[config.mk]
export PLATFORM = ihp-sg13g2
export DESIGN_NAME = fc_outneuron_writer
export DESIGN_NICKNAME = d
export VERILOG_FILES = /design/src/rtl/fc_outneuron_writer.sv
export SDC_FILE = /design/constraint.sdc
export NUM_CORES = 1
export LEC_CHECK = 0
export BUFFER_PORTS_ARGS = -buffer_cell sg13g2_buf_2
export CORE_UTILIZATION = 59
export CTS_BUF_LIST = sg13g2_buf_4 sg13g2_buf_8
export DETAILED_ROUTE_END_ITERATION = 10
export PLACE_DENSITY_LB_ADDON = 0.05
export RECOVER_POWER = 100
export SLEW_MARGIN = 20
export SYNTH_ARGS = -nofsm -noshare
export SYNTH_HDL_FRONTEND = slang
export SYNTH_SLANG_ARGS = --single-unit
[constraint.sdc]
create_clock -name clock -period 1.6 [get_ports clock]
set_input_delay 0 -clock clock [delete_from_list [all_inputs] [get_ports clock]]
set_output_delay 0 -clock clock [all_outputs]
set_load 0.005 [all_outputs]
[src/rtl/fc_outneuron_writer.sv]
// rtl/fc_outneuron_writer.sv - drains PO accumulator lanes per group into the FC output neuron RAM (option: FC_RELU_EN)
module fc_outneuron_writer #(
    parameter int OUTNEURON               = 10,
    parameter int PO                      = 2,
    parameter int ACCUM_DATA_WIDTH_FC     = 32,
    parameter int DATA_WIDTH_FC           = 16,
    parameter int FC_OUTNEURON_ADDR_WIDTH = 4,
    parameter int FRAC_SHIFT              = 8
) (
    input  logic                                clock,
    input  logic                                reset,
    input  logic                                enable,
    input  logic                                accum_valid,
    input  logic [ACCUM_DATA_WIDTH_FC*PO-1:0]   accum_all,
    output logic                                busy,
    output logic                                out_neuron_wren,
    output logic [FC_OUTNEURON_ADDR_WIDTH-1:0]  out_neuron_addr,
    output logic [DATA_WIDTH_FC-1:0]            out_neuron_data,
    output logic                                overflow,
    output logic                                done
);

    localparam int AW     = ACCUM_DATA_WIDTH_FC;
    localparam int DW     = DATA_WIDTH_FC;
    localparam int ADDR_W = FC_OUTNEURON_ADDR_WIDTH;
    localparam int LANE_W = (PO > 1) ? $clog2(PO) : 1;
    localparam int BASE_W = $clog2(OUTNEURON + PO + 1);

    localparam logic [LANE_W-1:0]    LAST_LANE = LANE_W'(PO - 1);
    localparam logic [BASE_W-1:0]    BASE_STEP = BASE_W'(PO);
    localparam logic [BASE_W-1:0]    BASE_END  = BASE_W'(OUTNEURON);
    localparam logic signed [AW-1:0] SAT_MAX   = {{(AW-DW+1){1'b0}}, {(DW-1){1'b1}}};
    localparam logic signed [AW-1:0] SAT_MIN   = {{(AW-DW+1){1'b1}}, {(DW-1){1'b0}}};

    typedef enum logic [1:0] {
        IDLE  = 2'd0,
        DRAIN = 2'd1,
        FIN   = 2'd2
    } state_t;

    state_t              state;
    state_t              state_next;
    logic [BASE_W-1:0]   wr_base;
    logic [BASE_W-1:0]   wr_base_next;
    logic [LANE_W-1:0]   lane_idx;
    logic [LANE_W-1:0]   lane_idx_next;
    logic [AW-1:0]       buffer [PO];
    logic                capture;
    logic                wren_next;
    logic [ADDR_W-1:0]   addr_next;
    logic [DW-1:0]       data_next;
    logic                overflow_next;
    logic                done_next;
    logic [BASE_W-1:0]   lane_addr;
    logic [BASE_W-1:0]   base_next;

    // Floor shift back to the stored fixed-point format, then clamp to the signed neuron range.
    function automatic logic [DW-1:0] conv(input logic signed [AW-1:0] x);
        logic signed [AW-1:0] s;
        logic [DW-1:0]        r;
        s = x >>> FRAC_SHIFT;
        if (s > SAT_MAX) begin
            r = {1'b0, {(DW-1){1'b1}}};
        end else if (s < SAT_MIN) begin
            r = {1'b1, {(DW-1){1'b0}}};
        end else begin
            r = s[DW-1:0];
        end
`ifdef FC_RELU_EN
        if (r[DW-1]) begin
            r = '0;
        end
`else
        r = r;
`endif
        return r;
    endfunction

    assign lane_addr = wr_base + BASE_W'(lane_idx);
    assign base_next = wr_base + BASE_STEP;
    assign busy      = (state == DRAIN);

    // Next-state and next-output logic; outputs default to hold, write enable defaults low.
    always_comb begin
        state_next    = state;
        wr_base_next  = wr_base;
        lane_idx_next = lane_idx;
        capture       = 1'b0;
        wren_next     = 1'b0;
        addr_next     = out_neuron_addr;
        data_next     = out_neuron_data;
        overflow_next = overflow;
        done_next     = done;
        case (state)
            IDLE: begin
                if (accum_valid && enable) begin
                    capture       = 1'b1;
                    lane_idx_next = '0;
                    state_next    = DRAIN;
                end
            end
            DRAIN: begin
                // A new group cannot be buffered while one is still draining.
                if (accum_valid && enable) begin
                    overflow_next = 1'b1;
                end
                // Lanes past the last neuron of a partial final group are skipped.
                if (lane_addr < BASE_END) begin
                    wren_next = 1'b1;
                    addr_next = ADDR_W'(lane_addr);
                    data_next = conv(buffer[lane_idx]);
                end
                if (lane_idx == LAST_LANE) begin
                    lane_idx_next = '0;
                    wr_base_next  = base_next;
                    if (base_next >= BASE_END) begin
                        state_next = FIN;
                        done_next  = 1'b1;
                    end else begin
                        state_next = IDLE;
                    end
                end else begin
                    lane_idx_next = lane_idx + LANE_W'(1);
                end
            end
            FIN: begin
                done_next = 1'b1;
            end
            default: begin
                state_next = IDLE;
            end
        endcase
    end

    // State, counters and registered RAM-side outputs.
    always_ff @(posedge clock) begin
        if (reset) begin
            state           <= IDLE;
            wr_base         <= '0;
            lane_idx        <= '0;
            out_neuron_wren <= 1'b0;
            out_neuron_addr <= '0;
            out_neuron_data <= '0;
            overflow        <= 1'b0;
            done            <= 1'b0;
        end else begin
            state           <= state_next;
            wr_base         <= wr_base_next;
            lane_idx        <= lane_idx_next;
            out_neuron_wren <= wren_next;
            out_neuron_addr <= addr_next;
            out_neuron_data <= data_next;
            overflow        <= overflow_next;
            done            <= done_next;
        end
    end

    // Lane buffer: snapshot of the whole group so the accumulators are free immediately.
    always_ff @(posedge clock) begin
        if (reset) begin
            for (int p = 0; p < PO; p++) begin
                buffer[p] <= '0;
            end
        end else if (capture) begin
            for (int p = 0; p < PO; p++) begin
                buffer[p] <= accum_all[p*AW +: AW];
            end
        end
    end

endmodule

==> flow_metrics.py, run 1 <==
metrics = {
    "status": {
        "status": "complete, but fails checks",
        "violations": "max-fanout violations",
    },
    "clock_network": {
        "htree_num_levels": 4,
        "cts.sinks": 78,
        "cts_buffer_depth": 2,
        "cts_setup_buffers": 0,
        "path_clk_slew_ns": 0.03,
        "clk_latency_ns": 0.34,
        "cts_tree": "built",
        "cts-root-buf": "buf_4",
        "cts.repair.resized": 0,
        "numCtsBuffers": 17,
    },
    "run": {
        "maxCapViolations": 0,
    },
    "worst_setup_path": {
        "crit_path_max_fanout": 8,
        "worstSetupPathType": "reg -> reg",
        "r2r_slack_ns": 0.22,
        "cp_slowest_cell": "dfrbpq_1",
        "critPathLaunchType": "flip-flop",
        "worst_setup_path_end_kind": "flip-flop",
        "critPathArrivalTime_ns": 1.57,
        "reg2reg_to": "out_neuron_data[10]$_SDFFE_PP0P_",
        "worstPathCellList": "and2_1, nand4_1, a21oi_2, buf_1, o21ai_1, a221oi_1",
        "crit_path_max_incr_delay_ns": 0.28,
        "worst-r2r-cell-count": 6,
        "worst_ep_required_time_ns": 1.80,
    },
    "floorplanning": {
        "die_h_um": 141,
        "rows": 27,
        "nWellTaps": 0,
        "die_area_sq_um": 19800,
        "core-area_sq_um": 10700,
        "die_w_um": 141,
        "io-pin-count": 92,
        "initial_utilization_pct": 61.5,
    },
    "synth": {
        "synthTopCellsByCount": "99 x nand2_1, 78 x dfrbpq_1, 54 x a21oi_1, 22 x o21ai_1, 19 x buf_1",
        "yosysMostFrequentCell": "nand2_1",
        "syn_avg_cell_area_sq_um": 17.5,
        "yosys.area.top_type": "dfrbpq_1",
        "netlist_instances": 378,
        "yosysUniqueCellTypes": 28,
        "synth_area_leaders": "dfrbpq_1 58%, nand2_1 11%, a21oi_1 7.4%",
        "synthesis.area_sq_um": 6600,
        "synth-seq-cells": 78,
        "ys.flop_type": "dfrbpq_1",
        "ys_warn_count": 1,
        "synth_top_area_share_pct": 57.9,
        "ys_seq_area_share_pct": 57.9,
    },
    "drt": {
        "wl_mm": 14.4,
        "vias": 3377,
        "drtAntennaViolNets": 0,
        "drt_iter0_drc": 209,
        "wl_per_cell_um": 23.6,
        "routed_via_density": 5.53,
        "dr_wl_metal4_um": 775,
        "drt-pass1-iter-count": 4,
        "drc": 0,
        "metal3_length_mm": 5.97,
        "route.layer.metal2.wl_mm": 7.69,
    },
    "worst_hold_path": {
        "hold_start": "enable",
        "holdPathEnd": "buffer[1][31]$_SDFFCE_PN0P_",
        "min_path_type": "in -> reg",
        "hold_path_depth": 6,
    },
    "placement": {
        "place_ws_ns": 0.261,
        "dp_hpwl_mm": 9.49,
        "port_buffers": 75,
        "gp_congestion": 0.503,
    },
    "sta": {
        "max_freq_ghz": 0.727,
        "fin_worst_skew_ns": 0.00504,
        "tns_ns": 0,
        "setup_viol": 0,
        "drv_slew": 0,
        "fin_crit_ns": 1.38,
        "period_share_pct": 85.9,
        "drv_fanout": 1,
        "grt_setup_unrepaired": "no",
        "setup_slack_ns": 0.225,
        "max_slew_margin_pct": 87.4,
        "hold_viol": 0,
        "worst_pin_slew_ns": 0.316,
    },
    "grt": {
        "grt_pass1_wl_mm": 23.1,
        "grt_max_degree": 17,
        "grt_use_total_pct": 10.6,
        "grt_pass1_vias": 3495,
        "grt_overflow": 0,
        "antenna_found_initial": 0,
    },
    "power_and_ir_drop": {
        "p_leak_nw": 166,
        "p_per_area_nw_per_um2": 493,
        "max-vdd-ir-drop_uv": 7980,
    },
    "finish": {
        "fill_cells": 408,
        "multi_input_area_sq_um": 2410,
        "diodes": 0,
        "register_area_sq_um": 3820,
        "num-nets-final": 679,
        "final_layout_size_suffix_gt1_share_pct": 11.8,
        "areaGrowthSynthToFinish_pct": 37.1,
    },
}
[state kept, by name, summed over array words and instances (netlist names), named ones only]
register / flops
state: 2
out_neuron_wren: 1
out_neuron_addr: 4
wr_base: 3
out_neuron_data: 16
done: 1
buffer: 48
overflow: 1
lane_idx: 1
[cell type report]
| class | count | share of cell area (%) |
|---|---|---|
| clock buffers | 17 | 4.33 |
| multi-input cells | 253 | 26.6 |
| inverters | 19 | 1.20 |
| clock inverters | 2 | 0.120 |
| repair buffers | 164 | 19.3 |
| tie cells | 78 | 6.26 |
| flip-flops and latches | 78 | 42.2 |
[per-layer routing]
metal	track usage [%]	vias up	share of wire, %
Metal1	-	1730	-
Metal3	15.2	100	41
Metal5	0	-	0
Metal2	27.8	1547	53
Metal4	1.01	0	5.4
[layout by cell type (no fill, tap or decap), types with 15 or more instances in the layout]
| cell type | n |
|---|---|
| buf_8 | 16 |
| dlygate4sd3_1 | 51 |
| a21oi_1 | 54 |
| tiehi | 78 |
| a221oi_1 | 15 |
| buf_2 | 50 |
| inv_1 | 20 |
| nand2_1 | 99 |
| dfrbpq_1 | 78 |
| mux2_1 | 18 |
| buf_1 | 63 |
| o21ai_1 | 22 |
[metrics by stage]
stage / utilization [%] / total power [mW] / instances / instance area [sq um] / hold WS [ns]
final: 84.3 / 4.46 / 611 / 9050 / 0.128
after detailed placement: 73.3 / 3.14 / 541 / 7860 / 0.173
after global placement: 73.3 / 3.12 / 541 / 7860 / 0.171
after floorplan: - / 3.01 / 455 / 7160 / 0.106
after CTS: 84.8 / 4.45 / 611 / 9100 / 0.114
after global routing: 84.3 / 4.60 / 611 / 9050 / 0.144
[kinds of logic after synthesis]
group / after synthesis / synth area share [%]
XOR/XNOR: 4 / 0.880
multiplexers: 18 / 4.95
buffers and inverters: 46 / 5.44
other: 1 / 0.110
flip-flops: 78 / 57.9
AND/OR/NAND/NOR: 137 / 16.3
AO/OA/AOI/OAI: 94 / 14.4
[worst max path at each step]
stage	startpoint	to	slack (ns)	depth (start not counted)
3_3_place_gp	flip-flop	out_neuron_data[7]$_SDFFE_PP0P_	0.29	6
6_report	flip-flop	out_neuron_data[10]$_SDFFE_PP0P_	0.22	6
5_1_grt	flip-flop	out_neuron_data[5]$_SDFFE_PP0P_	0.11	6
2_1_floorplan	flip-flop	out_neuron_data[5]$_SDFFE_PP0P_	0.55	6
4_1_cts	flip-flop	out_neuron_data[9]$_SDFFE_PP0P_	0.23	6
3_5_place_dp	flip-flop	out_neuron_data[10]$_SDFFE_PP0P_	0.26	6
[power breakdown]
part,switching (mW),internal (mW)
Combinational,0.195,0.198
Clock,0.507,0.757
Sequential,0.0391,2.76
Total,0.741,3.72
[repair_timing]
item                       4_1_cts  5_1_grt
hold buffers                    51        0
hold endpoints to repair        54        0
setup endpoints to repair        0        0
[worst max-delay path: cells and delay by family, from the launching register on]
kind / cells / cell delay, ns
compound gates: 3 / 0.45
buf+inv: 1 / 0.21
flops: 1 / 0.28
simple gates: 2 / 0.30
Power figures use the tool's default switching activity.
==> run 2: changes to the inputs <==
--- a/config.mk
+++ b/config.mk
@@ -6,8 +6,8 @@
 export NUM_CORES = 1
 export LEC_CHECK = 0
 export BUFFER_PORTS_ARGS = -buffer_cell sg13g2_buf_2
-export CORE_UTILIZATION = 59
-export CTS_BUF_LIST = sg13g2_buf_4 sg13g2_buf_8
+export CORE_UTILIZATION = 58
+export CTS_BUF_LIST = sg13g2_buf_8 sg13g2_buf_16
 export DETAILED_ROUTE_END_ITERATION = 10
 export PLACE_DENSITY_LB_ADDON = 0.05
 export RECOVER_POWER = 100
==> run 2 against run 1 <==
The run still ends with max-fanout violations unresolved; wire length decreased by 5.2%; total power increased by 19%; clock skew decreased by 0.0022 ns; clock-buffer cell count unchanged; sequential power about the same; critical path depth unchanged; largest cell class unchanged.
==> flow_metrics.py, run 2 (synthesized netlist as in run 1, its figures left out) <==
metrics = {
    "placement": {
        "place_inst": 543,
        "dpl_cell_area_sq_um": 7880,
        "dp_hpwl_mm": 9.48,
        "port_buffers": 75,
        "gp_congestion": 0.510,
    },
    "drt": {
        "drt_iter0_drc": 234,
        "vias": 3298,
        "dr_wl_metal4_um": 372,
        "wl_mm": 13.7,
        "routed_via_density": 5.37,
        "drc": 0,
        "route.layer.metal2.wl_mm": 7.82,
        "metal3_length_mm": 5.50,
        "wl_per_cell_um": 22.3,
        "drt-pass1-iter-count": 4,
        "drtAntennaViolNets": 0,
    },
    "power_and_ir_drop": {
        "swShare_pct": 15.8,
        "p_per_area_nw_per_um2": 562,
        "p_sw_mw": 0.837,
        "p_int_mw": 4.46,
        "clkPwrFrac_pct": 39.7,
        "p_leak_nw": 167,
        "power_frac_seq_pct": 52.9,
        "max-vdd-ir-drop_uv": 7630,
        "combPwrFrac_pct": 7.4,
    },
    "finish": {
        "fin_area_sq_um": 9440,
        "largest_register": "buffer",
        "diodes": 0,
        "final_cells": 614,
        "final_layout_size_suffix_gt1_share_pct": 12.1,
        "reg_top3": "buffer: 48 flops, out_neuron_data: 16 flops, out_neuron_addr: 4 flops",
        "num-nets-final": 682,
        "layout_common_cells": "99 x nand2_1, 78 x dfrbpq_1, 78 x tiehi, 62 x buf_1, 54 x a21oi_1",
        "largest_reg_flops": 48,
        "final_common_cell": "nand2_1",
        "areaGrowthSynthToFinish_pct": 43.0,
    },
    "run": {
        "maxCapViolations": 0,
    },
    "clock_network": {
        "htree_num_levels": 4,
        "cts.sinks": 78,
        "cts.repair.resized": 0,
        "numCtsBuffers": 17,
        "cts_setup_buffers": 0,
        "clk_latency_ns": 0.29,
        "cts-root-buf": "buf_8",
        "cts_buffer_depth": 2,
        "cts_tree": "built",
        "path_clk_slew_ns": 0.03,
    },
    "worst_setup_path": {
        "worstSetupPathType": "reg -> reg",
        "crit_path_max_fanout": 7,
        "r2r_slack_ns": 0.21,
        "critPathLaunchType": "flip-flop",
        "critPathArrivalTime_ns": 1.56,
        "worst_ep_required_time_ns": 1.77,
        "worst_setup_path_end_kind": "flip-flop",
        "r2r-start": "state[1]$_SDFFE_PP0P_",
        "worst-r2r-cell-count": 6,
        "reg2reg_to": "buffer[1][8]$_SDFFCE_PN0P_",
    },
    "sta": {
        "tns_ns": 0,
        "grt_setup_unrepaired": "no",
        "max_slew_margin_pct": 90.2,
        "drv_slew": 0,
        "fin_worst_skew_ns": 0.00287,
        "fin_crit_ns": 1.39,
        "period_share_pct": 86.9,
        "drv_fanout": 1,
        "max_freq_ghz": 0.719,
        "setup_viol": 0,
        "worst_pin_slew_ns": 0.247,
        "hold_viol": 0,
    },
    "grt": {
        "grtUsagemetal3_pct": 14.1,
        "grt_pass1_wl_mm": 22.5,
        "grt.busiest_layer": "Metal2",
        "grt_pass1_vias": 3549,
        "grt_use_metal4_pct": 0,
        "grt_max_degree": 17,
        "grt_use_total_pct": 9.94,
        "antenna_found_initial": 0,
        "grt_use_metal2_pct": 27.3,
        "grt_overflow": 0,
    },
    "floorplanning": {
        "core-area_sq_um": 10800,
        "io-pin-count": 92,
        "die_w_um": 142,
        "rows": 27,
        "nWellTaps": 0,
        "die_area_sq_um": 20100,
        "die_h_um": 142,
        "initial_utilization_pct": 61.0,
    },
    "worst_hold_path": {
        "holdPathEnd": "out_neuron_data[0]$_SDFFE_PP0P_",
        "hold_start": "reset",
        "min_path_type": "in -> reg",
        "hold_path_depth": 3,
    },
    "status": {
        "violations": "max-fanout violations",
        "status": "complete, but fails checks",
    },
}
run 2: cell count changes in the layout (fill, tap and decap cells not counted), sizes merged:
cell,delta
buf,+2
dlygate4sd3,+1
run 2: critical path: stages (launching register included):
cell and delay [ns]:
dfrbpq_1 0.19, nor3_1 0.17, buf_1 0.18, buf_1 0.18, nand2_1 0.10, a21oi_1 0.08
dlygate4sd3_1 0.38
run 2: through the flow:
stage	util, %	hold WS, ns	power [mW]	setup slack, ns
3_5_place_dp	72.8	0.174	3.14	0.256
5_1_grt	87.2	0.0422	5.44	0.126
3_3_place_gp	72.8	0.170	3.13	0.328
4_1_cts	87.7	0.00685	5.32	0.247
6_report	87.2	0.0410	5.30	0.209
2_1_floorplan	-	0.106	3.01	0.552
run 2: timing repair:
item	CTS	global route
hold buffers	52	0
endpoints found under the setup margin	0	0
endpoints found under the hold margin	49	0
run 2: power by group through the flow:
stage / sequential, mW / combinational [mW] / clock, mW
final: 2.81 / 0.393 / 2.10
after global placement: 2.82 / 0.302 / 0
after floorplan: 2.82 / 0.192 / 0
after CTS: 2.81 / 0.390 / 2.13
after global routing: 2.81 / 0.435 / 2.20
after detailed placement: 2.83 / 0.310 / 0
run 2: final cells by class:
class	count	area [sq um]
Multi-Input combinational cell	253	2410
Timing Repair Buffer	167	1780
Clock inverter	2	10.9
Tie cell	78	566
Fill cell	352	1390
Sequential cell	78	3820
Inverter	19	103
Clock buffer	17	749
run 2: worst max path at each step:
| stage | cells after the start | start | slack [ns] | end |
|---|---|---|---|---|
| floorplan | 6 | flip-flop | 0.55 | out_neuron_data[5]$_SDFFE_PP0P_ |
| CTS | 6 | state[0]$_SDFFE_PP0P_ | 0.25 | buffer[1][8]$_SDFFCE_PN0P_ |
| finish | 6 | state[1]$_SDFFE_PP0P_ | 0.21 | buffer[1][8]$_SDFFCE_PN0P_ |
| global route | 6 | state[1]$_SDFFE_PP0P_ | 0.13 | buffer[1][8]$_SDFFCE_PN0P_ |
| detailed placement | 6 | flip-flop | 0.26 | out_neuron_data[11]$_SDFFE_PP0P_ |
| global placement | 6 | flip-flop | 0.33 | out_neuron_data[10]$_SDFFE_PP0P_ |
run 2: metal layers:
| layer | part of all wire, % | up-vias |
|---|---|---|
| Metal1 | - | 1745 |
| Metal2 | 57 | 1481 |
| Metal3 | 40 | 72 |
| Metal4 | 2.7 | 0 |
| Metal5 | 0 | - |
==> run 3: changes to the inputs <==
--- a/config.mk
+++ b/config.mk
@@ -6,8 +6,8 @@
 export NUM_CORES = 1
 export LEC_CHECK = 0
 export BUFFER_PORTS_ARGS = -buffer_cell sg13g2_buf_2
-export CORE_UTILIZATION = 58
-export CTS_BUF_LIST = sg13g2_buf_8 sg13g2_buf_16
+export CORE_UTILIZATION = 59
+export CTS_BUF_LIST = sg13g2_buf_8
 export DETAILED_ROUTE_END_ITERATION = 10
 export PLACE_DENSITY_LB_ADDON = 0.05
 export RECOVER_POWER = 100
==> run 3 against run 2 <==
The run still ends with max-fanout violations unresolved; flip-flop and latch count is the same; wire length grew 4.9%; core utilization shrank 3.0 points; register-to-register slack gained 0.03 ns; sequential power is essentially flat; final cell count shrank 0.81%; sequential share of layout area grew 1.8 points; clock-buffer cell count is the same; fmax grew 1.9%; critical path type unchanged; highest routed layer unchanged.
==> flow_metrics.py, run 3 (synthesized netlist as in run 1, its figures left out) <==
metrics = {
    "status": {
        "status": "complete, but fails checks",
        "violations": "max-fanout violations",
    },
    "worst_setup_path": {
        "crit_path_max_fanout": 8,
        "worst_ep_required_time_ns": 1.68,
        "critPathArrivalTime_ns": 1.45,
        "reg2reg_to": "out_neuron_data[10]$_SDFFE_PP0P_",
        "worst_setup_path_end_kind": "flip-flop",
        "cp_slowest_cell": "dfrbpq_1",
        "critPathLaunchType": "flip-flop",
        "worst-r2r-cell-count": 6,
        "crit_path_max_incr_delay_ns": 0.28,
        "critPathBufInv": 1,
        "worstPathCellList": "and2_1, nand4_1, a21oi_2, buf_1, o21ai_1, a221oi_1",
        "r2r_slack_ns": 0.23,
        "cp_top_family": "compound AO/OA/AOI/OAI gates",
        "worstSetupPathType": "reg -> reg",
    },
    "power_and_ir_drop": {
        "p_int_mw": 3.74,
        "p_leak_nw": 168,
        "swShare_pct": 16.4,
        "combPwrFrac_pct": 8.7,
        "clkPwrFrac_pct": 28.6,
        "max-vdd-ir-drop_uv": 7910,
        "p_sw_mw": 0.736,
        "power_frac_seq_pct": 62.7,
        "p_per_area_nw_per_um2": 496,
        "finalPower_mw": 4.47,
    },
    "run": {
        "maxCapViolations": 0,
    },
    "sta": {
        "worst_pin_slew_ns": 0.316,
        "hold_viol": 0,
        "drv_slew": 0,
        "period_share_pct": 85.3,
        "setup_viol": 0,
        "grt_setup_unrepaired": "no",
        "max_freq_ghz": 0.733,
        "fin_crit_ns": 1.37,
        "setup_slack_ns": 0.235,
        "max_slew_margin_pct": 87.4,
        "drv_fanout": 1,
        "tns_ns": 0,
        "hold_slack_ns": 0.0498,
        "fin_worst_skew_ns": 0.00438,
    },
    "floorplanning": {
        "nWellTaps": 0,
        "die_w_um": 141,
        "io-pin-count": 92,
        "rows": 27,
        "initial_utilization_pct": 61.5,
        "die_area_sq_um": 19800,
        "die_h_um": 141,
        "core-area_sq_um": 10700,
    },
    "clock_network": {
        "cts_buffer_depth": 2,
        "cts_setup_buffers": 0,
        "postCtsHoldBufs": 49,
        "clk_latency_ns": 0.23,
        "numCtsBuffers": 17,
        "cts.repair.resized": 0,
        "cts-root-buf": "buf_8",
        "cts.sinks": 78,
        "cts_tree": "built",
        "path_clk_slew_ns": 0.03,
        "htree_num_levels": 4,
    },
    "drt": {
        "drtAntennaViolNets": 0,
        "wl_mm": 14.4,
        "vias": 3343,
        "drc": 0,
        "drt_iter0_drc": 199,
        "drt-pass1-iter-count": 4,
        "wl_per_cell_um": 23.6,
        "routed_via_density": 5.49,
    },
    "worst_hold_path": {
        "min_path_type": "in -> reg",
        "hold_start": "accum_valid",
        "hold_path_depth": 4,
        "holdPathEnd": "overflow$_SDFFE_PP0P_",
    },
    "grt": {
        "grt_pass1_vias": 3480,
        "grt_use_metal2_pct": 27.6,
        "grt_max_degree": 17,
        "antenna_found_initial": 0,
        "grt_pass1_wl_mm": 22.9,
        "grt_use_metal4_pct": 1.01,
        "grt.busiest_layer": "Metal2",
        "grtUsagemetal3_pct": 15.1,
        "grt_overflow": 0,
        "grt_use_total_pct": 10.5,
    },
    "finish": {
        "reg_top3": "buffer: 48 flops, out_neuron_data: 16 flops, out_neuron_addr: 4 flops",
        "largest_register": "buffer",
        "fill_cells": 408,
        "layout_common_cells": "99 x nand2_1, 78 x dfrbpq_1, 78 x tiehi, 62 x buf_1, 54 x a21oi_1",
        "final_layout_size_suffix_gt1_share_pct": 12.0,
        "areaGrowthSynthToFinish_pct": 36.8,
        "register_area_sq_um": 3820,
        "num-nets-final": 677,
        "largest_reg_flops": 48,
        "fin_util_pct": 84.1,
        "final_common_cell": "nand2_1",
        "multi_input_area_sq_um": 2410,
        "diodes": 0,
    },
    "placement": {
        "port_buffers": 75,
        "place_ws_ns": 0.261,
        "gp_congestion": 0.503,
        "dp_hpwl_mm": 9.49,
    },
}
## run 3: area by class of cell
class                   count  area share (%)
clock buffers              17            4.44
clock inverters             2           0.121
inverters                  19            1.21
multi-input cells         253            26.7
flip-flops and latches     78            42.3
tie cells                  78            6.27
repair buffers            162            19.0
## run 3: worst max-delay path by stage
stage	startpoint	end	slack (ns)	cells after the start
CTS	flip-flop	out_neuron_data[9]$_SDFFE_PP0P_	0.24	6
detailed placement	flip-flop	out_neuron_data[10]$_SDFFE_PP0P_	0.26	6
global placement	flip-flop	out_neuron_data[7]$_SDFFE_PP0P_	0.29	6
finish	flip-flop	out_neuron_data[10]$_SDFFE_PP0P_	0.23	6
global route	flip-flop	out_neuron_data[5]$_SDFFE_PP0P_	0.12	6
floorplan	flip-flop	out_neuron_data[5]$_SDFFE_PP0P_	0.55	6
## run 3: per-stage QoR
step	instance area, sq um	cells
floorplan	7160	455
global placement	7860	541
detailed placement	7860	541
CTS	9080	609
global route	9030	609
finish	9030	609
## run 3: worst reg2reg max path: cells and delay by family, from the launching register on
family	cells	stage delay, ns
buffers and inverters	1	0.21
AOI/OAI and AO/OA	3	0.45
DFF	1	0.28
and+or+nand+nor	2	0.29
## run 3: layer usage
layer	wire length [um]	share of wire, %
Metal3	5900	41
Metal5	0	0
Metal2	7660	53
Metal4	800	5.6
## run 3: power by group through the flow
stage,registers (mW),logic (mW),clock network [mW]
4_1_cts,2.80,0.382,1.28
5_1_grt,2.81,0.432,1.37
3_3_place_gp,2.82,0.299,0
6_report,2.80,0.390,1.28
2_1_floorplan,2.82,0.192,0
3_5_place_dp,2.83,0.308,0
